==> src/rtl/oled_pkg.sv <==
// Shared opcodes, reset defaults and parser state for the OLED SPI link receiver.
package oled_pkg;

  localparam logic [7:0] CMD_DISP_OFF    = 8'hAE;
  localparam logic [7:0] CMD_DISP_ON     = 8'hAF;
  localparam logic [7:0] CMD_CHARGE_PUMP = 8'h8D;
  localparam logic [7:0] CMD_PRECHARGE   = 8'hD9;
  localparam logic [7:0] CMD_CONTRAST    = 8'h81;
  localparam logic [7:0] CMD_COM_PINS    = 8'hDA;
  localparam logic [7:0] CMD_SEG_REMAP0  = 8'hA0;
  localparam logic [7:0] CMD_SEG_REMAP1  = 8'hA1;
  localparam logic [7:0] CMD_COM_SCAN0   = 8'hC0;
  localparam logic [7:0] CMD_COM_SCAN1   = 8'hC8;
  localparam logic [7:0] CMD_INVERT0     = 8'hA6;
  localparam logic [7:0] CMD_INVERT1     = 8'hA7;

  localparam logic [7:0] RST_PRECHARGE   = 8'h22;
  localparam logic [7:0] RST_CONTRAST    = 8'h7F;
  localparam logic [7:0] RST_COM_PINS    = 8'h12;

  typedef enum logic [0:0] {
    ST_OPCODE = 1'b0,
    ST_ARG    = 1'b1
  } parse_state_e;

endpackage

==> src/rtl/oled_spi_rx_deser.sv <==
// Synchronises the raw SPI pins, detects qualified sclk rises and assembles
// MSB-first bytes, emitting a one-cycle byte strobe together with the dc bit.
module oled_spi_rx_deser
  import oled_pkg::*;
#(
  parameter int SYNC_STAGES = 2
) (
  input  logic       clock,
  input  logic       reset,
  input  logic       cs_i,
  input  logic       sdin_i,
  input  logic       sclk_i,
  input  logic       dc_i,
  input  logic       res_i,
  output logic       res_n_o,
  output logic       byte_valid_o,
  output logic [7:0] byte_o,
  output logic       byte_dc_o
);

  // Bit order {res, dc, sclk, sdin, cs}; idle values keep cs and res deasserted.
  localparam logic [4:0] SYNC_RST = 5'b10001;

  logic [4:0] sync_q [SYNC_STAGES];
  logic       cs_s, sdin_s, sclk_s, dc_s, res_s, rise_s;
  logic       sclk_prev_q;
  logic [2:0] bit_cnt_q, bit_cnt_d;
  logic [7:0] shift_q, shift_d;
  logic [7:0] byte_q, byte_d;
  logic       dc_q, dc_d;
  logic       byte_valid_q, byte_valid_d;

  assign cs_s   = sync_q[SYNC_STAGES-1][0];
  assign sdin_s = sync_q[SYNC_STAGES-1][1];
  assign sclk_s = sync_q[SYNC_STAGES-1][2];
  assign dc_s   = sync_q[SYNC_STAGES-1][3];
  assign res_s  = sync_q[SYNC_STAGES-1][4];
  assign rise_s = sclk_s & ~sclk_prev_q & ~cs_s;

  // Input synchroniser chains, all pins delayed equally so sdin/dc stay aligned with sclk.
  always_ff @(posedge clock) begin
    if (reset) begin
      for (int i = 0; i < SYNC_STAGES; i++) sync_q[i] <= SYNC_RST;
    end else begin
      sync_q[0] <= {res_i, dc_i, sclk_i, sdin_i, cs_i};
      for (int i = 1; i < SYNC_STAGES; i++) sync_q[i] <= sync_q[i-1];
    end
  end

  // Shift register, bit counter and completed-byte capture.
  always_comb begin
    bit_cnt_d    = bit_cnt_q;
    shift_d      = shift_q;
    byte_d       = byte_q;
    dc_d         = dc_q;
    byte_valid_d = 1'b0;
    if (!res_s || cs_s) begin
      bit_cnt_d = 3'd0;
      shift_d   = 8'h00;
    end else if (rise_s) begin
      shift_d   = {shift_q[6:0], sdin_s};
      bit_cnt_d = bit_cnt_q + 3'd1;
      if (bit_cnt_q == 3'd7) begin
        byte_valid_d = 1'b1;
        byte_d       = shift_d;
        dc_d         = dc_s;
      end else begin
        byte_valid_d = 1'b0;
      end
    end else begin
      bit_cnt_d = bit_cnt_q;
    end
  end

  // Deserialiser state registers.
  always_ff @(posedge clock) begin
    if (reset) begin
      sclk_prev_q  <= 1'b0;
      bit_cnt_q    <= 3'd0;
      shift_q      <= 8'h00;
      byte_q       <= 8'h00;
      dc_q         <= 1'b0;
      byte_valid_q <= 1'b0;
    end else begin
      sclk_prev_q  <= sclk_s;
      bit_cnt_q    <= bit_cnt_d;
      shift_q      <= shift_d;
      byte_q       <= byte_d;
      dc_q         <= dc_d;
      byte_valid_q <= byte_valid_d;
    end
  end

  assign res_n_o      = res_s;
  assign byte_valid_o = byte_valid_q;
  assign byte_o       = byte_q;
  assign byte_dc_o    = dc_q;

endmodule

==> src/rtl/oled_spi_rx.sv <==
// OLED SPI responder: splits received bytes into a data stream and a command
// parser that shadows panel configuration. OLED_SPI_RX_TRACE_EN adds a command trace port.
module oled_spi_rx
  import oled_pkg::*;
#(
  parameter int SYNC_STAGES = 2,
  parameter int DCNT_W      = 16
) (
  input  logic              clock,
  input  logic              reset,
  input  logic              cs,
  input  logic              sdin,
  input  logic              sclk,
  input  logic              dc,
  input  logic              res,
  input  logic              vbatc,
  input  logic              vddc,
  output logic              data_valid,
  output logic [7:0]        data_byte,
  output logic [DCNT_W-1:0] data_count,
  output logic              display_on,
  output logic              charge_pump,
  output logic [7:0]        precharge,
  output logic [7:0]        contrast,
  output logic [7:0]        com_pins,
  output logic              seg_remap,
  output logic              com_scan_rev,
  output logic              invert,
  output logic              unknown_cmd,
  output logic              panel_lit
`ifdef OLED_SPI_RX_TRACE_EN
  ,
  output logic              trace_valid,
  output logic [7:0]        trace_opcode,
  output logic [7:0]        trace_arg
`endif
);

  logic       res_n_s, byte_valid_s, byte_dc_s;
  logic [7:0] byte_s;

  oled_spi_rx_deser #(.SYNC_STAGES(SYNC_STAGES)) u_deser (
    .clock        (clock),
    .reset        (reset),
    .cs_i         (cs),
    .sdin_i       (sdin),
    .sclk_i       (sclk),
    .dc_i         (dc),
    .res_i        (res),
    .res_n_o      (res_n_s),
    .byte_valid_o (byte_valid_s),
    .byte_o       (byte_s),
    .byte_dc_o    (byte_dc_s)
  );

  parse_state_e      state_q, state_d;
  logic [7:0]        target_q, target_d;
  logic              data_valid_q, data_valid_d;
  logic [7:0]        data_byte_q, data_byte_d;
  logic [DCNT_W-1:0] data_count_q, data_count_d;
  logic              display_on_q, display_on_d;
  logic              charge_pump_q, charge_pump_d;
  logic [7:0]        precharge_q, precharge_d;
  logic [7:0]        contrast_q, contrast_d;
  logic [7:0]        com_pins_q, com_pins_d;
  logic              seg_remap_q, seg_remap_d;
  logic              com_scan_rev_q, com_scan_rev_d;
  logic              invert_q, invert_d;
  logic              unknown_cmd_q, unknown_cmd_d;
  logic              panel_lit_q, panel_lit_d;
`ifdef OLED_SPI_RX_TRACE_EN
  logic              trace_valid_q, trace_valid_d;
  logic [7:0]        trace_opcode_q, trace_opcode_d;
  logic [7:0]        trace_arg_q, trace_arg_d;
`endif

  // Parser next state and output register updates.
  always_comb begin
    state_d        = state_q;
    target_d       = target_q;
    data_valid_d   = 1'b0;
    data_byte_d    = data_byte_q;
    data_count_d   = data_count_q;
    display_on_d   = display_on_q;
    charge_pump_d  = charge_pump_q;
    precharge_d    = precharge_q;
    contrast_d     = contrast_q;
    com_pins_d     = com_pins_q;
    seg_remap_d    = seg_remap_q;
    com_scan_rev_d = com_scan_rev_q;
    invert_d       = invert_q;
    unknown_cmd_d  = 1'b0;
`ifdef OLED_SPI_RX_TRACE_EN
    trace_valid_d  = 1'b0;
    trace_opcode_d = trace_opcode_q;
    trace_arg_d    = trace_arg_q;
`endif
    if (!res_n_s) begin
      state_d        = ST_OPCODE;
      target_d       = 8'h00;
      data_byte_d    = 8'h00;
      data_count_d   = '0;
      display_on_d   = 1'b0;
      charge_pump_d  = 1'b0;
      precharge_d    = RST_PRECHARGE;
      contrast_d     = RST_CONTRAST;
      com_pins_d     = RST_COM_PINS;
      seg_remap_d    = 1'b0;
      com_scan_rev_d = 1'b0;
      invert_d       = 1'b0;
`ifdef OLED_SPI_RX_TRACE_EN
      trace_opcode_d = 8'h00;
      trace_arg_d    = 8'h00;
`endif
    end else if (byte_valid_s) begin
      if (byte_dc_s) begin
        data_valid_d = 1'b1;
        data_byte_d  = byte_s;
        data_count_d = data_count_q + {{(DCNT_W-1){1'b0}}, 1'b1};
      end else begin
        case (state_q)
          ST_OPCODE: begin
`ifdef OLED_SPI_RX_TRACE_EN
            trace_valid_d  = 1'b1;
            trace_opcode_d = byte_s;
            trace_arg_d    = 8'h00;
`endif
            case (byte_s)
              CMD_DISP_OFF:   display_on_d   = 1'b0;
              CMD_DISP_ON:    display_on_d   = 1'b1;
              CMD_SEG_REMAP0: seg_remap_d    = 1'b0;
              CMD_SEG_REMAP1: seg_remap_d    = 1'b1;
              CMD_COM_SCAN0:  com_scan_rev_d = 1'b0;
              CMD_COM_SCAN1:  com_scan_rev_d = 1'b1;
              CMD_INVERT0:    invert_d       = 1'b0;
              CMD_INVERT1:    invert_d       = 1'b1;
              CMD_CHARGE_PUMP, CMD_PRECHARGE, CMD_CONTRAST, CMD_COM_PINS: begin
                target_d = byte_s;
                state_d  = ST_ARG;
`ifdef OLED_SPI_RX_TRACE_EN
                trace_valid_d  = 1'b0;
                trace_opcode_d = trace_opcode_q;
`endif
              end
              default:        unknown_cmd_d  = 1'b1;
            endcase
          end
          ST_ARG: begin
            case (target_q)
              CMD_CHARGE_PUMP: charge_pump_d = byte_s[2];
              CMD_PRECHARGE:   precharge_d   = byte_s;
              CMD_CONTRAST:    contrast_d    = byte_s;
              CMD_COM_PINS:    com_pins_d    = byte_s;
              default:         target_d      = target_q;
            endcase
            state_d = ST_OPCODE;
`ifdef OLED_SPI_RX_TRACE_EN
            trace_valid_d  = 1'b1;
            trace_opcode_d = target_q;
            trace_arg_d    = byte_s;
`endif
          end
          default: state_d = ST_OPCODE;
        endcase
      end
    end else begin
      state_d = state_q;
    end
    // Power rails come straight from the pins; they never influence decoding.
    panel_lit_d = display_on_d & charge_pump_d & ~vddc & ~vbatc;
  end

  // Parser and output registers.
  always_ff @(posedge clock) begin
    if (reset) begin
      state_q        <= ST_OPCODE;
      target_q       <= 8'h00;
      data_valid_q   <= 1'b0;
      data_byte_q    <= 8'h00;
      data_count_q   <= '0;
      display_on_q   <= 1'b0;
      charge_pump_q  <= 1'b0;
      precharge_q    <= RST_PRECHARGE;
      contrast_q     <= RST_CONTRAST;
      com_pins_q     <= RST_COM_PINS;
      seg_remap_q    <= 1'b0;
      com_scan_rev_q <= 1'b0;
      invert_q       <= 1'b0;
      unknown_cmd_q  <= 1'b0;
      panel_lit_q    <= 1'b0;
`ifdef OLED_SPI_RX_TRACE_EN
      trace_valid_q  <= 1'b0;
      trace_opcode_q <= 8'h00;
      trace_arg_q    <= 8'h00;
`endif
    end else begin
      state_q        <= state_d;
      target_q       <= target_d;
      data_valid_q   <= data_valid_d;
      data_byte_q    <= data_byte_d;
      data_count_q   <= data_count_d;
      display_on_q   <= display_on_d;
      charge_pump_q  <= charge_pump_d;
      precharge_q    <= precharge_d;
      contrast_q     <= contrast_d;
      com_pins_q     <= com_pins_d;
      seg_remap_q    <= seg_remap_d;
      com_scan_rev_q <= com_scan_rev_d;
      invert_q       <= invert_d;
      unknown_cmd_q  <= unknown_cmd_d;
      panel_lit_q    <= panel_lit_d;
`ifdef OLED_SPI_RX_TRACE_EN
      trace_valid_q  <= trace_valid_d;
      trace_opcode_q <= trace_opcode_d;
      trace_arg_q    <= trace_arg_d;
`endif
    end
  end

  assign data_valid   = data_valid_q;
  assign data_byte    = data_byte_q;
  assign data_count   = data_count_q;
  assign display_on   = display_on_q;
  assign charge_pump  = charge_pump_q;
  assign precharge    = precharge_q;
  assign contrast     = contrast_q;
  assign com_pins     = com_pins_q;
  assign seg_remap    = seg_remap_q;
  assign com_scan_rev = com_scan_rev_q;
  assign invert       = invert_q;
  assign unknown_cmd  = unknown_cmd_q;
  assign panel_lit    = panel_lit_q;
`ifdef OLED_SPI_RX_TRACE_EN
  assign trace_valid  = trace_valid_q;
  assign trace_opcode = trace_opcode_q;
  assign trace_arg    = trace_arg_q;
`endif

endmodule

==> config.mk <==
export PLATFORM = asap7
export DESIGN_NAME = oled_spi_rx
export DESIGN_NICKNAME = d
export VERILOG_FILES = /design/src/rtl/oled_pkg.sv /design/src/rtl/oled_spi_rx_deser.sv /design/src/rtl/oled_spi_rx.sv
export SDC_FILE = /design/constraint.sdc
export NUM_CORES = 1
export LEC_CHECK = 0
export ABC_AREA = 0
export BUFFER_PORTS_ARGS = -buffer_cell BUFx2_ASAP7_75t_R
export CAP_MARGIN = 20
export CORE_MARGIN = 2
export CORE_UTILIZATION = 40
export CORNER = TC
export DETAILED_ROUTE_END_ITERATION = 16
export PLACE_DENSITY_LB_ADDON = 0.1
export SETUP_SLACK_MARGIN = 5.0
export SLEW_MARGIN = 20
export SYNTH_ARGS = -nofsm -noshare
export SYNTH_HDL_FRONTEND = slang
export SYNTH_SLANG_ARGS = --single-unit
==> constraint.sdc <==
# times in ps, capacitances in fF
create_clock -name clock -period 835 [get_ports clock]
set_input_delay 41.75 -clock clock [delete_from_list [all_inputs] [get_ports clock]]
set_output_delay 41.75 -clock clock [all_outputs]
set_load 5 [all_outputs]
==> results.toml, run 1 <==
[clock_tree]
numClockSinks = 96
clk_latency_ps = 66
clockBufferDepth = 2
cts-htree-levels = 3
cts.clk_slew.worst_paths_ps = 28
cts_inserted_buffers = 9
ctsResizeCount = 0
cts_tree = "built"
cts_root_buf = "BUFx4"

[detailed_routing]
drc = 0
drt_iter0_markers = 103
viasPerCell = 6.20
wl_um = 1100
drt-pass1-iter-count = 4
ant_nets = 0
wl_per_cell_um = 1.82
num_vias = 3752

[sta]
slew_headroom_pct = 55.6
min_period_ps = 308
hold_violations = 0
rsz0062_at_grt = "false"
layout_setup_ws_ps = 527
fin_skew_ps = 4.21
final_max_slew_viol_count = 0
timing.setup.tns_ps = 0
worst_pin_slew_ps = 142
max_freq_mhz = 3250
whs_ps = 7.41
setup_viol = 0
period_share_pct = 36.9

[power_and_ir_drop]
netSwitchingFraction_pct = 20.9
p_seq_share_pct = 57.2
clkPwrFrac_pct = 40.8
p_per_area_nw_per_um2 = 3570
combPwrFrac_pct = 2.0
vdd_drop_max_v = 0.000951
leakagePower_nw = 64.8
p_int_mw = 0.188
p_total_mw = 0.238
p_sw_mw = 0.0496

[worst_setup_path]
cp_data_arrival_time_ps = 362
reg2reg_from = "u_deser.byte_valid_o$_SDFF_PP0_"
critPathLaunch = "u_deser.byte_valid_o$_SDFF_PP0_"
crit_path_max_fanout = 9
crit_required_ps = 890
cp-end-kind = "flip-flop"
worstSetupPathType = "flip-flop to flip-flop"
startpoint_type = "flip-flop"

[worst_hold_path]
hold_class = "primary input to flip-flop"
hp-start = "sdin"

[placement]
dpl_cell_area_um2 = 63.7
place_hpwl_um = 788
pre_cts_slack_ps = 528
port_buffers = 64
place_congestion = 0.544

[layout]
final_cell_mix = "96 x DFFHQNx1, 89 x INVx1, 78 x NAND2x1"
fin_nets = 521
design_area_um2 = 66.5
area_delta_synth_final_pct = 14.4
drive_gt1_share_pct = 32.7
n_antenna_cell = 0
final_common_cell = "DFFHQNx1"
fillCellCount = 762

[yosys]
synthCells = 452
netlist_area_um2 = 58.1
syn_area_per_cell_um2 = 0.129
ys_types = 29
ys_seq_area_share_pct = 48.2
synth_warnings = 1
synth_nets = 461
ys_ff_latch = 96

[floorplan]
die_area_um2 = 258
std_cell_rows = 44
core_area_um2 = 142
die_h_um = 16.1
initial_core_util_pct = 40.8
chipWidth_um = 16.1
pin_count = 65

[grt]
overflow = 0
grt_max_degree = 51
grt.total_usage_pct = 5.18
grt_pass1_vias = 3465
grt_pass1_wl_um = 1730

[job]
maxCapViolations = 0

[status]
status = "completed"
## layer usage
metal	vias up	routed length [µm]	track usage, %
M1	1579	-	-
M2	1968	497	12.0
M3	151	499	9.76
M4	54	59	1.48
M5	0	45	2.06
M6	0	0	0
M7	-	0	0
## power by group through the flow
| stage | Sequential, mW | Clock [mW] | Combinational (mW) |
|---|---|---|---|
| 2_1_floorplan | 0.142 | 0 | 0.00368 |
| 3_3_place_gp | 0.142 | 0 | 0.00443 |
| 3_5_place_dp | 0.142 | 0 | 0.00447 |
| 4_1_cts | 0.136 | 0.0984 | 0.00493 |
| 5_1_grt | 0.136 | 0.103 | 0.00517 |
| 6_report | 0.136 | 0.0968 | 0.00482 |
## worst max-delay path, cell delays in order (launching register included)
cell      delay [ps]
DFFHQNx1          81
OR4x2             64
OR5x1             63
OR4x1             50
XNOR2x1           16
AND2x4            20
## layout make-up
type	instances	area [µm²]	area share, %
clock buffer	14	2.14	3.22
tap	88	2.57	3.86
timing repair buffer	71	5.19	7.81
clock inverter	2	0.146	0.219
multi-input combinational	245	24.5	36.9
sequential	96	28.0	42.1
inverter	89	3.89	5.86
## cell usage after synthesis
master / count / area [µm²]
AND3x1: 19 / 1.66
BUFx6f: 1 / 0.146
BUFx2: 21 / 1.53
INVx1: 89 / 3.89
AO21x1: 14 / 1.22
OR3x2: 1 / 0.102
OAI21x1: 4 / 0.467
OR4x2: 2 / 0.233
AND2x2: 9 / 0.787
AOI21x1: 3 / 0.350
NOR2x1: 7 / 0.612
OA21x2: 2 / 0.204
AND5x1: 2 / 0.233
NAND2x1: 78 / 6.82
AND3x2: 2 / 0.204
XNOR2x1: 1 / 0.175
OR2x2: 14 / 1.22
OR5x1: 8 / 0.933
OR4x1: 7 / 0.714
OR3x1: 10 / 0.875
AND4x1: 6 / 0.612
XOR2x2: 3 / 0.481
OA211x2: 45 / 5.25
AND2x4: 1 / 0.146
DFFHQNx1: 96 / 28.0
AO211x2: 1 / 0.233
NOR3x1: 2 / 0.321
XNOR2x2: 2 / 0.321
AOI211x1: 2 / 0.350
## state kept, by name (all words and copies together), names as in the netlist, 3 cells and up
register           flops
precharge              8
contrast               8
data_count            16
u_deser.sync_q        10
com_pins               8
data_byte              8
u_deser.byte_o         8
u_deser.shift_q        7
u_deser.bit_cnt_q      3
target_q               8
## logic make-up after synthesis
| logic type | after synthesis | synth area share [%] |
|---|---|---|
| AND/OR/NAND/NOR | 168 | 26.6 |
| buffers and inverters | 111 | 9.59 |
| flip-flops | 96 | 48.2 |
| AO/OA/AOI/OAI | 71 | 13.9 |
| XOR/XNOR | 6 | 1.68 |
## metrics by stage
stage / util, % / instances
after global routing: 46.7 / 605
final: 46.7 / 605
after global placement: 44.8 / 583
after detailed placement: 44.8 / 583
after floorplan: - / 452
after CTS: 46.7 / 605
## what timing repair did
item                                   4_1_cts  5_1_grt
endpoints found under the hold margin        9        0
setup buffers                                0        0
hold buffers                                 6        0
## path summary, 6_finish.rpt
check                                         end  slack, ps  cells past startpoint
setup / recovery      data_count[15]$_SDFFE_PP0P_        527                      5
hold / removal    u_deser.sync_q[0][1]$_SDFF_PP0_          7                      3
setup reg to reg      data_count[15]$_SDFFE_PP0P_        527                      5
hold reg to reg   u_deser.sync_q[0][9]$_SDFF_PP1_         44                      1
No activity file was read; power rests on OpenSTA's default activity.
==> run 2, diff against run 1 <==
Clock period 835 ps to 300 ps, I/O delays scaled along.
==> results.toml, run 2 (same netlist as run 1, synthesis figures left out) <==
[clock_tree]
cts_inserted_buffers = 9
cts.clk_slew.worst_paths_ps = 28
post_cts.repair.setup_buffers = 0
cts_root_buf = "BUFx4"
cts_tree = "built"
ctsResizeCount = 0
clk_latency_ps = 66
hold_buffers = 21
numClockSinks = 96
cts-htree-levels = 3
clockBufferDepth = 2

[sta]
period_share_pct = 93.7
setup_viol = 0
final_max_slew_viol_count = 0
max_freq_mhz = 3560
min_period_ps = 281
timing.setup.tns_ps = 0
fin_skew_ps = 4.18
rsz0062_at_grt = "false"
hold_violations = 0
slew_headroom_pct = 59.7
worst_pin_slew_ps = 129

[placement]
port_buffers = 64
place_hpwl_um = 831
place_congestion = 0.545
dpl_cell_area_um2 = 65.5

[floorplan]
chipWidth_um = 16.1
initial_core_util_pct = 40.8
die_h_um = 16.1
pin_count = 65
std_cell_rows = 44
die_area_um2 = 258
core_area_um2 = 142

[power_and_ir_drop]
p_per_area_nw_per_um2 = 9530
vdd_drop_max_v = 0.00353
leakagePower_nw = 69.9
p_total_mw = 0.660

[status]
status = "completed"

[detailed_routing]
wl_per_cell_um = 1.76
wl_um = 1130
drt-pass1-iter-count = 3
ant_nets = 0
drt_iter0_markers = 78
drc = 0
num_vias = 3957
viasPerCell = 6.18

[worst_setup_path]
crit_family = "simple AND/OR/NAND/NOR gates"
startpoint_type = "flip-flop"
critical_path.slowest_cell = "DFFHQNx1"
path_cells = "OR4x2 -> OR5x1 -> OR4x1 -> XNOR2x1 -> AND2x4"
crit_required_ps = 355
reg2reg_from = "data_count[4]$_SDFFE_PP0P_"
crit_path_max_fanout = 5
endpoint = "data_count[15]$_SDFFE_PP0P_"
r2r_cells = 5
crit_buf_inv = 0
slowest_delay_ps = 66
cp-end-kind = "flip-flop"
timing.rr.end = "data_count[15]$_SDFFE_PP0P_"
critPathLaunch = "data_count[4]$_SDFFE_PP0P_"
cp_data_arrival_time_ps = 336
rrSetupSlack_ps = 19
worstSetupPathType = "flip-flop to flip-flop"
cp.depth = 5

[grt]
grt_pass1_wl_um = 1790
overflow = 0
grt.total_usage_pct = 5.37
grt_use_m2_pct = 12.3
grt_pass1_vias = 3738
grt.m3_usage_pct = 10.2
grt.m4_usage_pct = 1.51
grt_max_degree = 26
grt.busiest_layer = "M2"

[layout]
n_antenna_cell = 0
drive_gt1_share_pct = 37.0
area_delta_synth_final_pct = 19.2
seqCellArea_um2 = 28.0
final_common_cell = "DFFHQNx1"
final_cell_mix = "96 x DFFHQNx1, 89 x INVx1, 85 x BUFx2"
design_area_um2 = 69.3
fillCellCount = 796
fin_nets = 556
multi_input_area_um2 = 24.5
largest_register_ff_count = 16
fin_util_pct = 48.6

[worst_hold_path]
hold_class = "primary input to flip-flop"

[job]
maxCapViolations = 0
run 2: cell types whose count changed in the layout (fill, tap and decap cells not counted), sizes merged:
cell / delta
BUF: +35
run 2: worst min-delay path by stage:
stage | cells past startpoint | to | start
6_report | 4 | u_deser.sclk_prev_q$_SDFF_PP0_ | reset
5_1_grt | 4 | u_deser.sync_q[0][8]$_SDFF_PP0_ | reset
4_1_cts | 4 | u_deser.sync_q[0][8]$_SDFF_PP0_ | reset
3_5_place_dp | 2 | u_deser.sync_q[0][1]$_SDFF_PP0_ | sdin
3_3_place_gp | 2 | u_deser.sync_q[0][1]$_SDFF_PP0_ | sdin
2_1_floorplan | 1 | u_deser.sync_q[0][1]$_SDFF_PP0_ | sdin
run 2: layout make-up:
class,instances,area share (%)
Tap cell,88,3.71
Inverter,89,5.62
Multi-Input combinational cell,245,35.4
Clock inverter,2,0.211
Sequential cell,96,40.4
Timing Repair Buffer,106,11.6
Clock buffer,14,3.01
run 2: where the power goes:
group	internal, mW	total, mW	switching (mW)
clock	0.138	0.264	0.127
sequential	0.377	0.378	0.00122
combinational	0.00762	0.0171	0.00940
total	0.522	0.660	0.137
run 2: per-stage QoR:
| step | setup WS, ps | instances | hold slack (ps) |
|---|---|---|---|
| 2_1_floorplan | 11.5 | 452 | 21.0 |
| 3_3_place_gp | 26.1 | 603 | 37.9 |
| 3_5_place_dp | 22.0 | 603 | 37.8 |
| 4_1_cts | 19.3 | 640 | 2.15 |
| 5_1_grt | 13.2 | 640 | 0.573 |
| 6_report | 19.0 | 640 | 3.73 |
run 2: tightest hold or removal path, cell delays in order:
cell and delay (ps):
BUFx2 13, BUFx2 22, BUFx2 25, NOR2x1 10
run 2: metal layers:
metal  routed length (µm)  up-vias
M1                      -     1649
M2                    507     2109
M3                    512      143
M4                     56       56
M5                     49        0
M6                      0        0
M7                      0        -
==> run 3, diff against run 2 <==
Settings changed: CORE_ASPECT_RATIO set to 1.4, PLACE_DENSITY set to 0.66, PLACE_DENSITY_LB_ADDON 0.1 to not set.
==> results.toml, run 3 (same netlist as run 1, synthesis figures left out) <==
[clock_tree]
post_cts.repair.setup_buffers = 0
numClockSinks = 96
cts-htree-levels = 3
ctsResizeCount = 0
clk_latency_ps = 67
cts_root_buf = "BUFx4"
cts.clk_slew.worst_paths_ps = 29
clockBufferDepth = 2
cts_inserted_buffers = 9
cts_tree = "built"
hold_buffers = 21

[job]
maxCapViolations = 0

[sta]
layout_setup_ws_ps = 22.0
max_freq_mhz = 3600
worst_pin_slew_ps = 130
slew_headroom_pct = 59.4
timing.setup.tns_ps = 0
hold_violations = 0
fin_skew_ps = 5.42
final_max_slew_viol_count = 0
rsz0062_at_grt = "false"
period_share_pct = 92.7
setup_viol = 0
min_period_ps = 278
whs_ps = 14.3

[power_and_ir_drop]
netSwitchingFraction_pct = 19.8
p_per_area_nw_per_um2 = 9920
p_int_mw = 0.559
leakagePower_nw = 70.9
clkPwrFrac_pct = 43.3
p_sw_mw = 0.138
p_seq_share_pct = 54.2
vdd_drop_max_v = 0.00350
combPwrFrac_pct = 2.4
p_total_mw = 0.697

[worst_setup_path]
reg2reg_from = "data_count[2]$_SDFFE_PP0P_"
critPathLaunch = "data_count[2]$_SDFFE_PP0P_"
crit_path_max_fanout = 5
timing.rr.end = "data_count[15]$_SDFFE_PP0P_"
endpoint = "data_count[15]$_SDFFE_PP0P_"
rrSetupSlack_ps = 22
critical_path.slowest_cell = "DFFHQNx1"
crit_required_ps = 358
r2r_cells = 5
slowest_delay_ps = 68
worstSetupPathType = "flip-flop to flip-flop"
cp_data_arrival_time_ps = 336
startpoint_type = "flip-flop"
path_cells = "OR4x2 -> OR5x1 -> OR4x1 -> XNOR2x1 -> AND2x4"
cp-end-kind = "flip-flop"

[detailed_routing]
drt-pass1-iter-count = 3
drt_iter0_markers = 130
num_vias = 3934
wl_um = 1110
drc = 0
wl_per_cell_um = 1.68
ant_nets = 0
viasPerCell = 5.99

[grt]
grt_pass1_wl_um = 1770
overflow = 0
grt.total_usage_pct = 5.25
grt_pass1_vias = 3732
grt_max_degree = 25

[layout]
final_cell_mix = "96 x DFFHQNx1, 89 x INVx1, 86 x BUFx2"
largest_register_ff_count = 16
multi_input_area_um2 = 24.5
fin_nets = 558
seqCellArea_um2 = 28.0
design_area_um2 = 70.3
n_antenna_cell = 0
fillCellCount = 740
area_delta_synth_final_pct = 21.0
drive_gt1_share_pct = 37.1
final_common_cell = "DFFHQNx1"

[status]
status = "completed"

[floorplan]
chipWidth_um = 14.2
core_area_um2 = 142
die_h_um = 18.3
pin_count = 65
die_area_um2 = 259
initial_core_util_pct = 41.0
std_cell_rows = 52

[placement]
place_hpwl_um = 847
dpl_cell_area_um2 = 66.0
place_congestion = 0.560
port_buffers = 64
pre_cts_slack_ps = 23.1

[worst_hold_path]
hold_class = "primary input to flip-flop"
## run 3: worst max-delay path: cells and delay by family, from the launching register on
kind | cells | cell delay [ps]
AND/OR/NAND/NOR | 4 | 184
flip-flops | 1 | 68
XOR/XNOR | 1 | 17
## run 3: layer usage
metal  GRT usage (%)  routed length (µm)
M4              2.23                  88
M3              10.6                 554
M6                 0                   0
M7                 0                   0
M2              10.9                 424
M5              1.95                  38
## run 3: layout make-up
cell class	count	area share, %
Sequential cell	96	39.8
Clock buffer	14	3.63
Timing Repair Buffer	108	11.7
Multi-Input combinational cell	245	34.9
Clock inverter	1	0.104
Tap cell	104	4.32
Inverter	89	5.54
## run 3: worst min path at each step
stage                                            endpoint  slack, ps  cells after the start   from
after global placement    u_deser.sync_q[0][2]$_SDFF_PP0_         38                      2   sclk
final                     u_deser.sync_q[0][1]$_SDFF_PP0_         14                      5   sdin
after floorplan           u_deser.sync_q[0][1]$_SDFF_PP0_         21                      1   sdin
after detailed placement  u_deser.sync_q[0][3]$_SDFF_PP0_         38                      2     dc
after global routing      u_deser.sync_q[0][3]$_SDFF_PP0_          9                      5     dc
after CTS                 u_deser.sync_q[0][8]$_SDFF_PP0_        0.6                      4  reset
## run 3: stage by stage
step	cells	utilization (%)
final	657	49.6
after global routing	657	49.6
after detailed placement	620	46.6
after CTS	656	49.5
after global placement	620	46.6
after floorplan	452	-
## run 3: power groups by stage
stage | Clock [mW] | Sequential (mW) | Combinational [mW]
global route | 0.317 | 0.378 | 0.0181
global placement | 0 | 0.395 | 0.0123
finish | 0.302 | 0.378 | 0.0170
floorplan | 0 | 0.395 | 0.0102
CTS | 0.305 | 0.378 | 0.0169
detailed placement | 0 | 0.395 | 0.0125
